`src/rtl/uart_pkg.sv`:
```
// Shared types and constants for the UART receive path.
package uart_pkg;
  localparam int DATA_BITS  = 8;
  localparam int CHK_OFS    = 2;
  localparam int PRESCALE_W = 6;
  localparam int BITCNT_W   = 4;

  typedef enum logic [2:0] {
    RX_IDLE   = 3'd0,
    RX_START  = 3'd1,
    RX_DATA   = 3'd2,
    RX_PARITY = 3'd3,
    RX_STOP   = 3'd4
  } uart_rx_state_t;

  // Check point sits CHK_OFS oversamples past mid-bit, where the sampler's vote is settled.
  function automatic logic [PRESCALE_W-1:0] rx_chk_point(input logic [PRESCALE_W-1:0] prescale);
    return (prescale >> 1) + PRESCALE_W'(CHK_OFS);
  endfunction
endpackage

```
`src/rtl/uart_rx_edge_bit_counter.sv`:
```
// Oversample edge counter and bit index counter for the UART receiver.
module uart_rx_edge_bit_counter
  import uart_pkg::*;
(
  input  logic                  clk,
  input  logic                  rst,
  input  logic                  enable,
  input  logic                  clear,
  input  logic [PRESCALE_W-1:0] prescale,
  output logic [PRESCALE_W-1:0] edge_count,
  output logic [BITCNT_W-1:0]   bit_count,
  output logic                  wrap
);

  assign wrap = enable && (edge_count == prescale - PRESCALE_W'(1));

  always_ff @(posedge clk or posedge rst) begin
    if (rst) begin
      edge_count <= '0;
      bit_count  <= '0;
    end else if (clear) begin
      edge_count <= '0;
      bit_count  <= '0;
    end else if (wrap) begin
      edge_count <= '0;
      bit_count  <= bit_count + BITCNT_W'(1);
    end else if (enable) begin
      edge_count <= edge_count + PRESCALE_W'(1);
    end
  end

endmodule

```
`src/rtl/uart_rx_fsm.sv`:
```
// UART receive controller: start detection, bit sequencing, parity/stop checks.
// Optional parity support is compiled in with `define UART_RX_PARITY_EN.
module uart_rx_fsm
  import uart_pkg::*;
(
  input  logic                  clk,
  input  logic                  rst,
  input  logic                  rx_in,
  input  logic [PRESCALE_W-1:0] prescale,
  input  logic                  par_en,
  input  logic                  par_typ,
  input  logic                  sampled_bit,
  input  logic [DATA_BITS-1:0]  p_data,
  output logic                  dat_samp_en,
  output logic                  deser_en,
  output logic [PRESCALE_W-1:0] edge_count,
  output logic [BITCNT_W-1:0]   bit_count,
  output logic                  data_valid,
  output logic                  par_err,
  output logic                  stp_err,
  output logic                  strt_glitch
);

  uart_rx_state_t        state, state_nxt;
  logic                  wrap;
  logic                  at_chk;
  logic                  last_data_bit;
  logic                  start_det;
  logic [PRESCALE_W-1:0] chk;

  assign chk           = rx_chk_point(prescale);
  assign at_chk        = (edge_count == chk);
  assign last_data_bit = (bit_count == BITCNT_W'(DATA_BITS));
  assign start_det     = (state == RX_IDLE) && !rx_in;

  uart_rx_edge_bit_counter u_cnt (
    .clk        (clk),
    .rst        (rst),
    .enable     (state != RX_IDLE),
    .clear      (state_nxt == RX_IDLE),
    .prescale   (prescale),
    .edge_count (edge_count),
    .bit_count  (bit_count),
    .wrap       (wrap)
  );

  always_comb begin
    state_nxt = state;
    case (state)
      RX_IDLE:   if (!rx_in) state_nxt = RX_START;
      RX_START: begin
        if (at_chk && sampled_bit) state_nxt = RX_IDLE;
        else if (wrap)             state_nxt = RX_DATA;
      end
      RX_DATA: begin
        if (wrap && last_data_bit) begin
`ifdef UART_RX_PARITY_EN
          state_nxt = par_en ? RX_PARITY : RX_STOP;
`else
          state_nxt = RX_STOP;
`endif
        end
      end
`ifdef UART_RX_PARITY_EN
      RX_PARITY: if (wrap) state_nxt = RX_STOP;
`endif
      // Leave at the stop check point so a back-to-back start edge is seen early.
      RX_STOP:   if (at_chk) state_nxt = RX_IDLE;
      default:   state_nxt = RX_IDLE;
    endcase
  end

  assign dat_samp_en = (state != RX_IDLE);
  assign deser_en    = (state == RX_DATA);

`ifdef UART_RX_PARITY_EN
  logic par_err_q;

  always_ff @(posedge clk or posedge rst) begin
    if (rst) begin
      par_err_q <= 1'b0;
    end else if (start_det) begin
      par_err_q <= 1'b0;
    end else if ((state == RX_PARITY) && at_chk) begin
      par_err_q <= sampled_bit ^ (^p_data) ^ par_typ;
    end
  end

  assign par_err = par_err_q;
`else
  logic unused_par_inputs;

  assign unused_par_inputs = ^{par_en, par_typ, p_data};
  assign par_err           = 1'b0;
`endif

  // Frame acceptance uses the parity flag as it stands plus the stop bit seen now.
  always_ff @(posedge clk or posedge rst) begin
    if (rst) begin
      state       <= RX_IDLE;
      stp_err     <= 1'b0;
      data_valid  <= 1'b0;
      strt_glitch <= 1'b0;
    end else begin
      state       <= state_nxt;
      data_valid  <= 1'b0;
      strt_glitch <= (state == RX_START) && at_chk && sampled_bit;
      if (start_det) begin
        stp_err <= 1'b0;
      end else if ((state == RX_STOP) && at_chk) begin
        stp_err    <= ~sampled_bit;
        data_valid <= ~par_err & sampled_bit;
      end
    end
  end

endmodule

```
`config.mk`:
```
export PLATFORM = ihp-sg13g2
export DESIGN_NAME = uart_rx_fsm
export DESIGN_NICKNAME = d
export VERILOG_FILES = /design/src/rtl/uart_pkg.sv /design/src/rtl/uart_rx_edge_bit_counter.sv /design/src/rtl/uart_rx_fsm.sv
export SDC_FILE = /design/constraint.sdc
export NUM_CORES = 1
export LEC_CHECK = 0
export BUFFER_PORTS_ARGS = -buffer_cell sg13g2_buf_2
export CAP_MARGIN = 10
export CELL_PAD_IN_SITES_DETAIL_PLACEMENT = 2
export CELL_PAD_IN_SITES_GLOBAL_PLACEMENT = 2
export CORE_ASPECT_RATIO = 0.75
export CORE_MARGIN = 22
export CORE_UTILIZATION = 30
export CTS_CLUSTER_SIZE = 6
export DETAILED_ROUTE_END_ITERATION = 12
export PLACE_DENSITY = 0.78
export SLEW_MARGIN = 25
export SYNTH_ARGS = -nofsm -noshare
export SYNTH_HDL_FRONTEND = slang
export SYNTH_HIERARCHICAL = 1
export SYNTH_SLANG_ARGS = --single-unit
export TNS_END_PERCENT = 20
```
`constraint.sdc`:
```
create_clock -name clk -period 2.6 [get_ports clk]
set_input_delay 0.26 -clock clk [delete_from_list [all_inputs] [get_ports clk]]
set_output_delay 0.26 -clock clk [all_outputs]
set_load 0.01 [all_outputs]
```
==> results by group, run 1 <==
Setup path
  • Crit-path max FO: 8
  • Endpoint of the worst-slack reg-to-reg timing path: u_cnt/bit_count[0]
  • Termination of the worst setup path: u_cnt/bit_count[0]
  • Critical path startpoint category: flop
  • Worst reg2reg path startpoint: u_cnt/edge_count[3]
  • Worst reg2reg setup slack: 0.50 ns
  • Critical Path Sink Type: flop
  • Launching instance or port of the critical path: u_cnt/edge_count[3]
  • Worst Reg2Reg Path Length in Cells: 10
  • Critical Path AT: 2.17 ns
  • Worst EP required: 2.67 ns
  • Critical path type: flop to flop

Floorplan
  • Die Footprint: 15800 um2
  • Ports placed on the boundary: 36
  • Tapcells: 0
  • Row cnt: 18
  • Initial core utilization: 0.313
  • Die span in x: 138 um
  • Chip Height: 115 um
  • Core Box Area: 6370 um2

Placement
  • I/O Buffers: 24
  • Routability congestion estimate from global placement: 0.500
  • Pre-CTS setup slack: 0.407 ns
  • HPWL Detailed: 4000 um
  • Dpl cells: between 150 and 200

Yosys
  • Number of library cell types mapped by synthesis: 23
  • Post-synthesis simple-gate area fraction: 0.343
  • Part of the Yosys area used for sequential elements: 0.394
  • Post-Syn Nets: 157
  • Area fraction in compound gates after synthesis: 0.0592
  • Number of flip-flops and latches in the synthesized netlist: 16
  • Total of warnings raised by yosys: 4
  • Dominant combinational cell family by area after synthesis: simple AND/OR/NAND/NOR gates
  • Synth Cell Area: 1990 um2
  • Parity-gate share of the synthesized area counting xor and xnor cells: 0.102
  • Avg Synthesized Cell Area: 14.5 um2
  • Mux cell area share after synthesis: 0.0547
  • Number of cells produced by synthesis: approximately 140

STA
  • Number of hold violations in the final report: 0
  • Setup repair after global routing missed its margin: no
  • Number of setup violations in the final report: 0
  • Worst Setup Slack, final: 0.496 ns
  • Setup tns final: 0 ns
  • Measured slew at the worst slew-check pin: 0.408 ns
  • Final critical-path required period: 2.10 ns
  • Max Transition Viols Final: 0
  • Peak clock frequency supported by timing: 475 MHz
  • Worst max-slew margin expressed relative to the limit: 0.837
  • Pins over their fanout limit: 0
  • Maximum clock skew at final layout: 0.00313 ns
  • Final worst path period share: 0.809

Pwr
  • Fraction of power consumed by combinational cells: 0.362
  • Net Sw Frac: 0.322
  • Max rail drop VDD: 2.64 mV
  • Switching power: 285 uW
  • Seq pwr share: 0.492
  • Power density cells: between 300 and 400 nW/um2
  • Clock network fraction of total power: 0.146
  • Static leakage: 254 nW
  • P_int: 600 uW

Global routing
  • Final global-route overflow total: 0
  • Maximum number of pins on one net before global-route repair: 9
  • First-pass GRT wire length: 7750 um
  • GRT Overall Usage: 0.0447
  • Initial antenna violation count: 0
  • Number of global-route vias before repair: 1175

Run
  • Max-cap violations: 0

Layout
  • Net count, final: 193
  • Synth-to-layout area growth: 16.4%
  • Diode count: 0
  • Fraction of layout instances using a drive strength above 1: 0.181
  • Utilization after layout: 0.364
  • Post-route insts no fill: 171
  • Most frequent cells in the layout: 24 x buf_2, 16 x dfrbpq_1, 14 x nor2_1
  • Commonest non-fill, non-tap cell in the layout: buf_2

Routing
  • Wire length per cell after detailed routing: 28.9 um
  • Number of detailed-route iterations in the first pass: 4
  • Number of DRC violations after detailed-routing iteration 0: 21
  • Post-route ant nets: 0
  • Final wirelength: 4940 um
  • Remaining DRCs: 0
  • Per-cell via count in the routed design: 6.11
  • Number of vias after detailed routing: 1044

Clocking
  • TritonCTS clock tree: built
  • Max Root-Sink Buffers: 2
  • Post-cts sizing count: 0
  • Worst-path clk slew: 0.04 ns
  • Clock tree root buffer cell: buf_4
  • Num CTS Buffers: 5
  • Clock latency on the worst-skew pair: between 0.15 and 0.2 ns
  • Post-CTS Hold Buffers: 0
  • Buffer count from post-CTS setup fixing: 0
  • Max H-tree Level: 2
  • Sink Count: 16

Run status
  • Outcome: complete, no violations

Hold path
  • Worst min path class: input pin to flop
## cells by family (layout without fill, tap and decap cells)
family	count (synthesis)	count (layout)
AND/OR/NAND/NOR	74	74
buffers and inverters	15	49
multiplexers	6	6
AO/OA/AOI/OAI	11	11
flip-flops	16	16
other	1	1
XOR/XNOR	14	14
## per-layer routing
| metal | track usage | wire, um | up-vias |
|---|---|---|---|
| Metal4 | 0 | 6 | 0 |
| Metal2 | 0.127 | 2930 | 489 |
| Metal1 | - | - | 553 |
| Metal3 | 0.0619 | 2000 | 2 |
| Metal5 | 0 | 0 | - |
## sequential cells by signal, indices dropped and copies added, names as in the netlist
signal            cells
u_cnt/bit_count       4
strt_glitch           1
u_cnt/edge_count      6
stp_err               1
state                 3
data_valid            1
## worst max-delay path, cell delays in order, from the launching register on
cell and delay, ns:
dfrbpq_1 0.25, xnor2_1 0.17, mux2_1 0.20, o21ai_1 0.19, nand4_1 0.31, nor2b_1 0.14
a221oi_1 0.14, buf_1 0.21, buf_1 0.20, nor2_1 0.07, mux2_1 0.11
## layout make-up
| cell class | instances | area, um2 |
|---|---|---|
| fillers | 465 | 4050 |
| repair buffers | 32 | 276 |
| multi-input cells | 105 | 1110 |
| flip-flops and latches | 16 | 784 |
| clock buffers | 5 | 72.6 |
| tie cells | 1 | 7.26 |
| inverters | 12 | 65.3 |
## how the worst min path moves through the flow
stage / startpoint / endpoint / slack [ns] / cells after the start
finish: rx_in / stp_err / 0.28 / 3
CTS: rx_in / stp_err / 0.28 / 3
detailed placement: state[2] / state[1] / 0.29 / 1
global route: sampled_bit / stp_err / 0.29 / 3
floorplan: state[2] / state[1] / 0.25 / 1
global placement: state[2] / state[1] / 0.28 / 1
## cells in the mapped netlist
master / number / area [um2]
a21oi_1: 2 / 18.1
a221oi_1: 3 / 43.5
a22oi_1: 1 / 10.8
and2_1: 2 / 18.1
buf_1: 3 / 21.8
dfrbpq_1: 16 / 784
inv_1: 12 / 65.3
mux2_1: 6 / 109
nand2_1: 10 / 72.6
nand2b_1: 5 / 45.4
nand3_1: 4 / 36.3
nand3b_1: 3 / 38.1
nand4_1: 8 / 87.1
nor2_1: 14 / 102
nor2b_1: 10 / 90.7
nor3_1: 11 / 99.8
nor3_2: 1 / 16.3
nor4_1: 5 / 54.4
nor4_2: 1 / 21.8
o21ai_1: 5 / 45.4
tielo: 1 / 7.26
xnor2_1: 7 / 102
xor2_1: 7 / 102
## stage by stage
| step | power, mW | hold WS, ns | instance area [um2] |
|---|---|---|---|
| 5_1_grt | 0.943 | 0.291 | 2320 |
| 6_report | 0.885 | 0.285 | 2320 |
| 4_1_cts | 0.896 | 0.281 | 2320 |
| 3_5_place_dp | 0.764 | 0.286 | 2240 |
| 2_1_floorplan | 0.640 | 0.252 | 1990 |
| 3_3_place_gp | 0.736 | 0.276 | 2240 |
## power by group through the flow
stage               Sequential (mW)  Clock (mW)  Combinational (mW)
finish                        0.436       0.129               0.320
global route                  0.443       0.144               0.356
CTS                           0.438       0.133               0.325
detailed placement            0.441           0               0.323
global placement              0.439           0               0.297
floorplan                     0.446           0               0.194
Power figures use the tool's default switching activity.
==> inputs of run 2 (changes only) <==
- clock period: 2.6 -> 2.02 ns (I/O delays scaled with it)
==> results by group, run 2 (synthesis results as in run 1) <==
Routing
  • Routed Metal3 length: 1980 um
  • Wire length per cell after detailed routing: about 29 um
  • Per-cell via count in the routed design: about 6
  • Metal4 wirelength from detailed routing: between 40 and 50 um
  • Number of vias after detailed routing: about 1100
  • Number of detailed-route iterations in the first pass: 4
  • Final wirelength: 4980 um
  • Detailed-routing wirelength on Metal2: 2960 um
  • Remaining DRCs: 0
  • Number of DRC violations after detailed-routing iteration 0: 31
  • Post-route ant nets: 0

Setup path
  • Worst-path cell with the longest stage delay: dfrbpq_1
  • Cell-by-cell listing of the critical path: xnor2_1 > mux2_1 > o21ai_1 > nand4_1 > nor2b_1 > a221oi_1 > buf_2 > buf_1 > nor2_1 > mux2_1
  • Critical path depth in cells: 10
  • Launching instance or port of the critical path: u_cnt/edge_count[3]
  • Critical path's top delay family: simple AND/OR/NAND/NOR gates
  • Endpoint of the worst-slack reg-to-reg timing path: u_cnt/bit_count[3]
  • Worst Reg2Reg Path Length in Cells: 10
  • Worst reg2reg path startpoint: u_cnt/edge_count[3]
  • Worst path buffer plus inverter count: 2
  • Critical Path Sink Type: flop
  • Worst reg2reg setup slack: about 0.14 ns
  • Critical path type: flop to flop
  • Crit-path max FO: 8
  • Critical path's largest stage delay: 0.26 ns
  • Termination of the worst setup path: u_cnt/bit_count[3]
  • Cell occurring most often along the worst timing path: mux2_1
  • Critical path startpoint category: flop
  • Worst EP required: 2.09 ns
  • Critical Path AT: approximately 2 ns

STA
  • Max Transition Viols Final: 0
  • Measured slew at the worst slew-check pin: 0.378 ns
  • Final worst path period share: 0.933
  • Worst max-slew margin expressed relative to the limit: 0.849
  • Peak clock frequency supported by timing: 531 MHz
  • Final hold slack: 0.232 ns
  • Final critical-path required period: 1.88 ns
  • Setup repair after global routing missed its margin: no
  • Number of hold violations in the final report: 0
  • Number of setup violations in the final report: 0
  • Pins over their fanout limit: 0
  • Maximum clock skew at final layout: 0.00291 ns
  • Setup tns final: 0 ns

Pwr
  • Power density cells: 490 nW/um2
  • Static leakage: 252 nW
  • Max rail drop VDD: 5.00 mV

Placement
  • Placed inst area: ~2300 um2
  • I/O Buffers: 24
  • HPWL Detailed: between 4000 and 5000 um
  • Routability congestion estimate from global placement: 0.499

Layout
  • Commonest non-fill, non-tap cell in the layout: buf_2
  • Diode count: 0
  • Net count, final: 196
  • Utilization after layout: 0.369
  • Fraction of layout instances using a drive strength above 1: 0.190
  • Registers with the most flip-flops: u_cnt/edge_count: 6 flops, u_cnt/bit_count: 4 flops, state: 3 flops
  • Most frequent cells in the layout: 25 x buf_2, 16 x dfrbpq_1, 14 x nor2_1
  • Finished layout cell area: 2350 um2
  • Number of flip-flops in the largest register: 6
  • Register ranked first by flip-flop count: u_cnt/edge_count
  • Synth-to-layout area growth: 18.0%

Clocking
  • TritonCTS clock tree: built
  • Max Root-Sink Buffers: 2
  • Max H-tree Level: 2
  • Num CTS Buffers: 5
  • Clock tree root buffer cell: buf_4
  • Post-CTS Hold Buffers: 0
  • Worst-path clk slew: 0.04 ns
  • Clock latency on the worst-skew pair: 0.18 ns
  • Sink Count: 16

Hold path
  • Worst min path class: input pin to flop

Global routing
  • First-pass GRT wire length: around 7900 um
  • Initial antenna violation count: 0
  • Number of global-route vias before repair: 1153
  • Final global-route overflow total: 0
  • GRT Overall Usage: 0.0452
  • Maximum number of pins on one net before global-route repair: 9

Run status
  • Outcome: complete, no violations

Floorplan
  • Tapcells: 0
  • Row cnt: 18
  • Core Box Area: 6370 um2
  • Ports placed on the boundary: 36
  • Initial core utilization: 0.313
  • Die Footprint: 15800 um2
  • Die span in x: 138 um
  • Chip Height: 115 um

Run
  • Max-cap violations: 0
-- run 2: cell types whose count changed in the layout (fill, tap and decap cells not counted), sizes merged --
cell,previous run,this run
buf,37,40
-- run 2: worst min-delay path by stage --
stage,slack (ns),end,cells past startpoint,from
2_1_floorplan,0.25,state[1],1,state[2]
3_3_place_gp,0.28,state[1],1,state[2]
3_5_place_dp,0.28,state[1],1,state[2]
4_1_cts,0.23,stp_err,3,rx_in
5_1_grt,0.24,stp_err,3,rx_in
6_report,0.23,stp_err,3,rx_in
-- run 2: metal layers --
metal   global-route usage  up-vias  part of all wire
Metal4                   0        0            0.0090
Metal5                   0        -                 0
Metal3              0.0639       12              0.40
Metal1                   -      558                 -
Metal2               0.127      494              0.59
-- run 2: power breakdown --
group          switching [mW]  internal [mW]  total (mW)
logic                   0.246          0.181       0.427
registers              0.0542          0.509       0.563
clock network          0.0692         0.0905       0.160
total                   0.370          0.780        1.15
-- run 2: stage by stage --
step                      instances  setup slack [ns]  power, mW
after detailed placement        167           0.00784      0.988
after CTS                       172            0.0134       1.15
after global placement          167             0.185      0.948
final                           174             0.136       1.15
after global routing            174            0.0410       1.23
after floorplan                 137             0.195      0.824
-- run 2: what timing repair did --
action                                  CTS  global route
endpoints found under the setup margin    0             6
resized for setup                         0             2
setup buffers                             0             2
-- run 2: tightest hold or removal path: cells and delay by family --
kind,cells,cell delay (ns)
AND/OR/NAND/NOR,2,0.10
buffers and inverters,1,0.07
-- run 2: layout make-up --
type | count | area (um2)
Clock buffer | 5 | 72.6
Timing Repair Buffer | 35 | 299
Fill cell | 465 | 4020
Tie cell | 1 | 7.26
Inverter | 12 | 65.3
Multi-Input combinational cell | 105 | 1120
Sequential cell | 16 | 784
==> inputs of run 3 (changes only) <==
- RECOVER_POWER: not set -> 25
==> results by group, run 3 (synthesis results as in run 1) <==
Run status
  • Outcome: complete, no violations

Clocking
  • Worst-path clk slew: 0.04 ns
  • Max Root-Sink Buffers: 2
  • Clock tree root buffer cell: buf_4
  • Sink Count: 16
  • Post-CTS Hold Buffers: 0
  • Clock latency on the worst-skew pair: 0.18 ns
  • Max H-tree Level: 2
  • TritonCTS clock tree: built
  • Num CTS Buffers: 5

Routing
  • Number of DRC violations after detailed-routing iteration 0: 31
  • Per-cell via count in the routed design: 6.13
  • Wire length per cell after detailed routing: 28.6 um
  • Number of detailed-route iterations in the first pass: 4
  • Highest Signal Layer: Metal4
  • Post-route ant nets: 0
  • Final wirelength: 4980 um
  • Routed Metal3 length: 1980 um
  • Number of vias after detailed routing: about 1100
  • Remaining DRCs: 0
  • Metal4 wirelength from detailed routing: 42 um
  • Detailed-routing wirelength on Metal2: 2960 um

Floorplan
  • Row cnt: 18
  • Die Footprint: between 15000 and 20000 um2
  • Chip Height: about 110 um
  • Tapcells: 0
  • Core Box Area: 6370 um2
  • Die span in x: 138 um
  • Initial core utilization: 0.313
  • Ports placed on the boundary: 36

Layout
  • Register ranked first by flip-flop count: u_cnt/edge_count
  • Fraction of layout instances using a drive strength above 1: 0.184
  • Commonest non-fill, non-tap cell in the layout: buf_2
  • Total of fill cells in the finished design: 466
  • Most frequent cells in the layout: 24 x buf_2, 16 x dfrbpq_1, 14 x nor2_1
  • Total area of sequential cells: 784 um2
  • Post-route insts no fill: ~170
  • Number of flip-flops in the largest register: 6
  • Diode count: 0
  • Multi-input logic area: around 1100 um2
  • Net count, final: 196
  • Utilization after layout: 0.368
  • Synth-to-layout area growth: 17.9%
  • Registers with the most flip-flops: u_cnt/edge_count: 6 flops, u_cnt/bit_count: 4 flops, state: 3 flops

STA
  • Max Transition Viols Final: 0
  • Maximum clock skew at final layout: about 0.0029 ns
  • Setup tns final: 0 ns
  • Final critical-path required period: between 1.5 and 2 ns
  • Peak clock frequency supported by timing: 531 MHz
  • Measured slew at the worst slew-check pin: 0.378 ns
  • Number of hold violations in the final report: 0
  • Pins over their fanout limit: 0
  • Worst max-slew margin expressed relative to the limit: 0.849
  • Number of setup violations in the final report: 0
  • Setup repair after global routing missed its margin: no
  • Final worst path period share: 0.933

Global routing
  • GRT Overall Usage: 0.0452
  • Number of global-route vias before repair: 1153
  • Final global-route overflow total: 0
  • Maximum number of pins on one net before global-route repair: 9
  • Initial antenna violation count: 0
  • First-pass GRT wire length: 7890 um

Setup path
  • Critical Path Sink Type: flop
  • Launching instance or port of the critical path: u_cnt/edge_count[3]
  • Worst reg2reg path startpoint: u_cnt/edge_count[3]
  • Worst Reg2Reg Path Length in Cells: 10
  • Critical path startpoint category: flop
  • Crit-path max FO: 8
  • Critical path type: flop to flop
  • Worst EP required: 2.09 ns
  • Critical Path AT: 1.95 ns

Pwr
  • Max rail drop VDD: 5.00 mV
  • Power density cells: 490 nW/um2
  • Static leakage: 252 nW
  • Final Power: roughly 1.2 mW

Run
  • Max-cap violations: 0

Hold path
  • Worst hold path stage count: 3
  • HP Start: rx_in
  • Worst min path class: input pin to flop

Placement
  • Dpl cells: 167
  • Routability congestion estimate from global placement: 0.499
  • I/O Buffers: 24
  • HPWL Detailed: slightly above 4000 um
## run 3: path summary, 6_finish.rpt
kind / end / slack [ns]
worst max register to register: u_cnt/bit_count[3] / 0.14
min in group asynchronous: u_cnt/bit_count[3] / 0.28
worst max-delay path: u_cnt/bit_count[3] / 0.14
max in group asynchronous: u_cnt/edge_count[1] / 1.45
worst min register to register: state[1] / 0.29
worst min-delay path: stp_err / 0.23
## run 3: metal layers
layer   up-vias  GRT usage
Metal1      558          -
Metal2      496      0.127
Metal3       12     0.0639
Metal4        0          0
Metal5        -          0
## run 3: layout make-up
| type | instances | area share |
|---|---|---|
| multi-input combinational | 105 | 0.477 |
| sequential | 16 | 0.334 |
| timing repair buffer | 35 | 0.127 |
| clock buffer | 5 | 0.0309 |
| inverter | 12 | 0.0278 |
| tie | 1 | 0.00309 |
## run 3: worst max-delay path: stages, from the launching register on
cell and delay, ns:
dfrbpq_1 0.26, xnor2_1 0.15, mux2_1 0.20, o21ai_1 0.18
nand4_1 0.20, nor2b_1 0.12, a221oi_1 0.13, buf_2 0.17
buf_1 0.17, nor2_1 0.07, mux2_1 0.12
## run 3: through the flow
stage                     instance area (um2)  worst slack, ns  hold WS [ns]
after global placement                   2250            0.185         0.276
after global routing                     2350           0.0410         0.239
after CTS                                2320           0.0134         0.229
final                                    2350            0.136         0.232
after floorplan                          1990            0.195         0.252
after detailed placement                 2250          0.00784         0.279
## run 3: what timing repair did
action,4_1_cts,5_1_grt
resized for setup,0,2
setup buffers,0,2
endpoints found under the hold margin,0,0
endpoints found under the setup margin,0,6
## run 3: report_power, final
part	switching (mW)	internal (mW)
registers	0.0542	0.509
logic	0.246	0.181
clock network	0.0692	0.0905
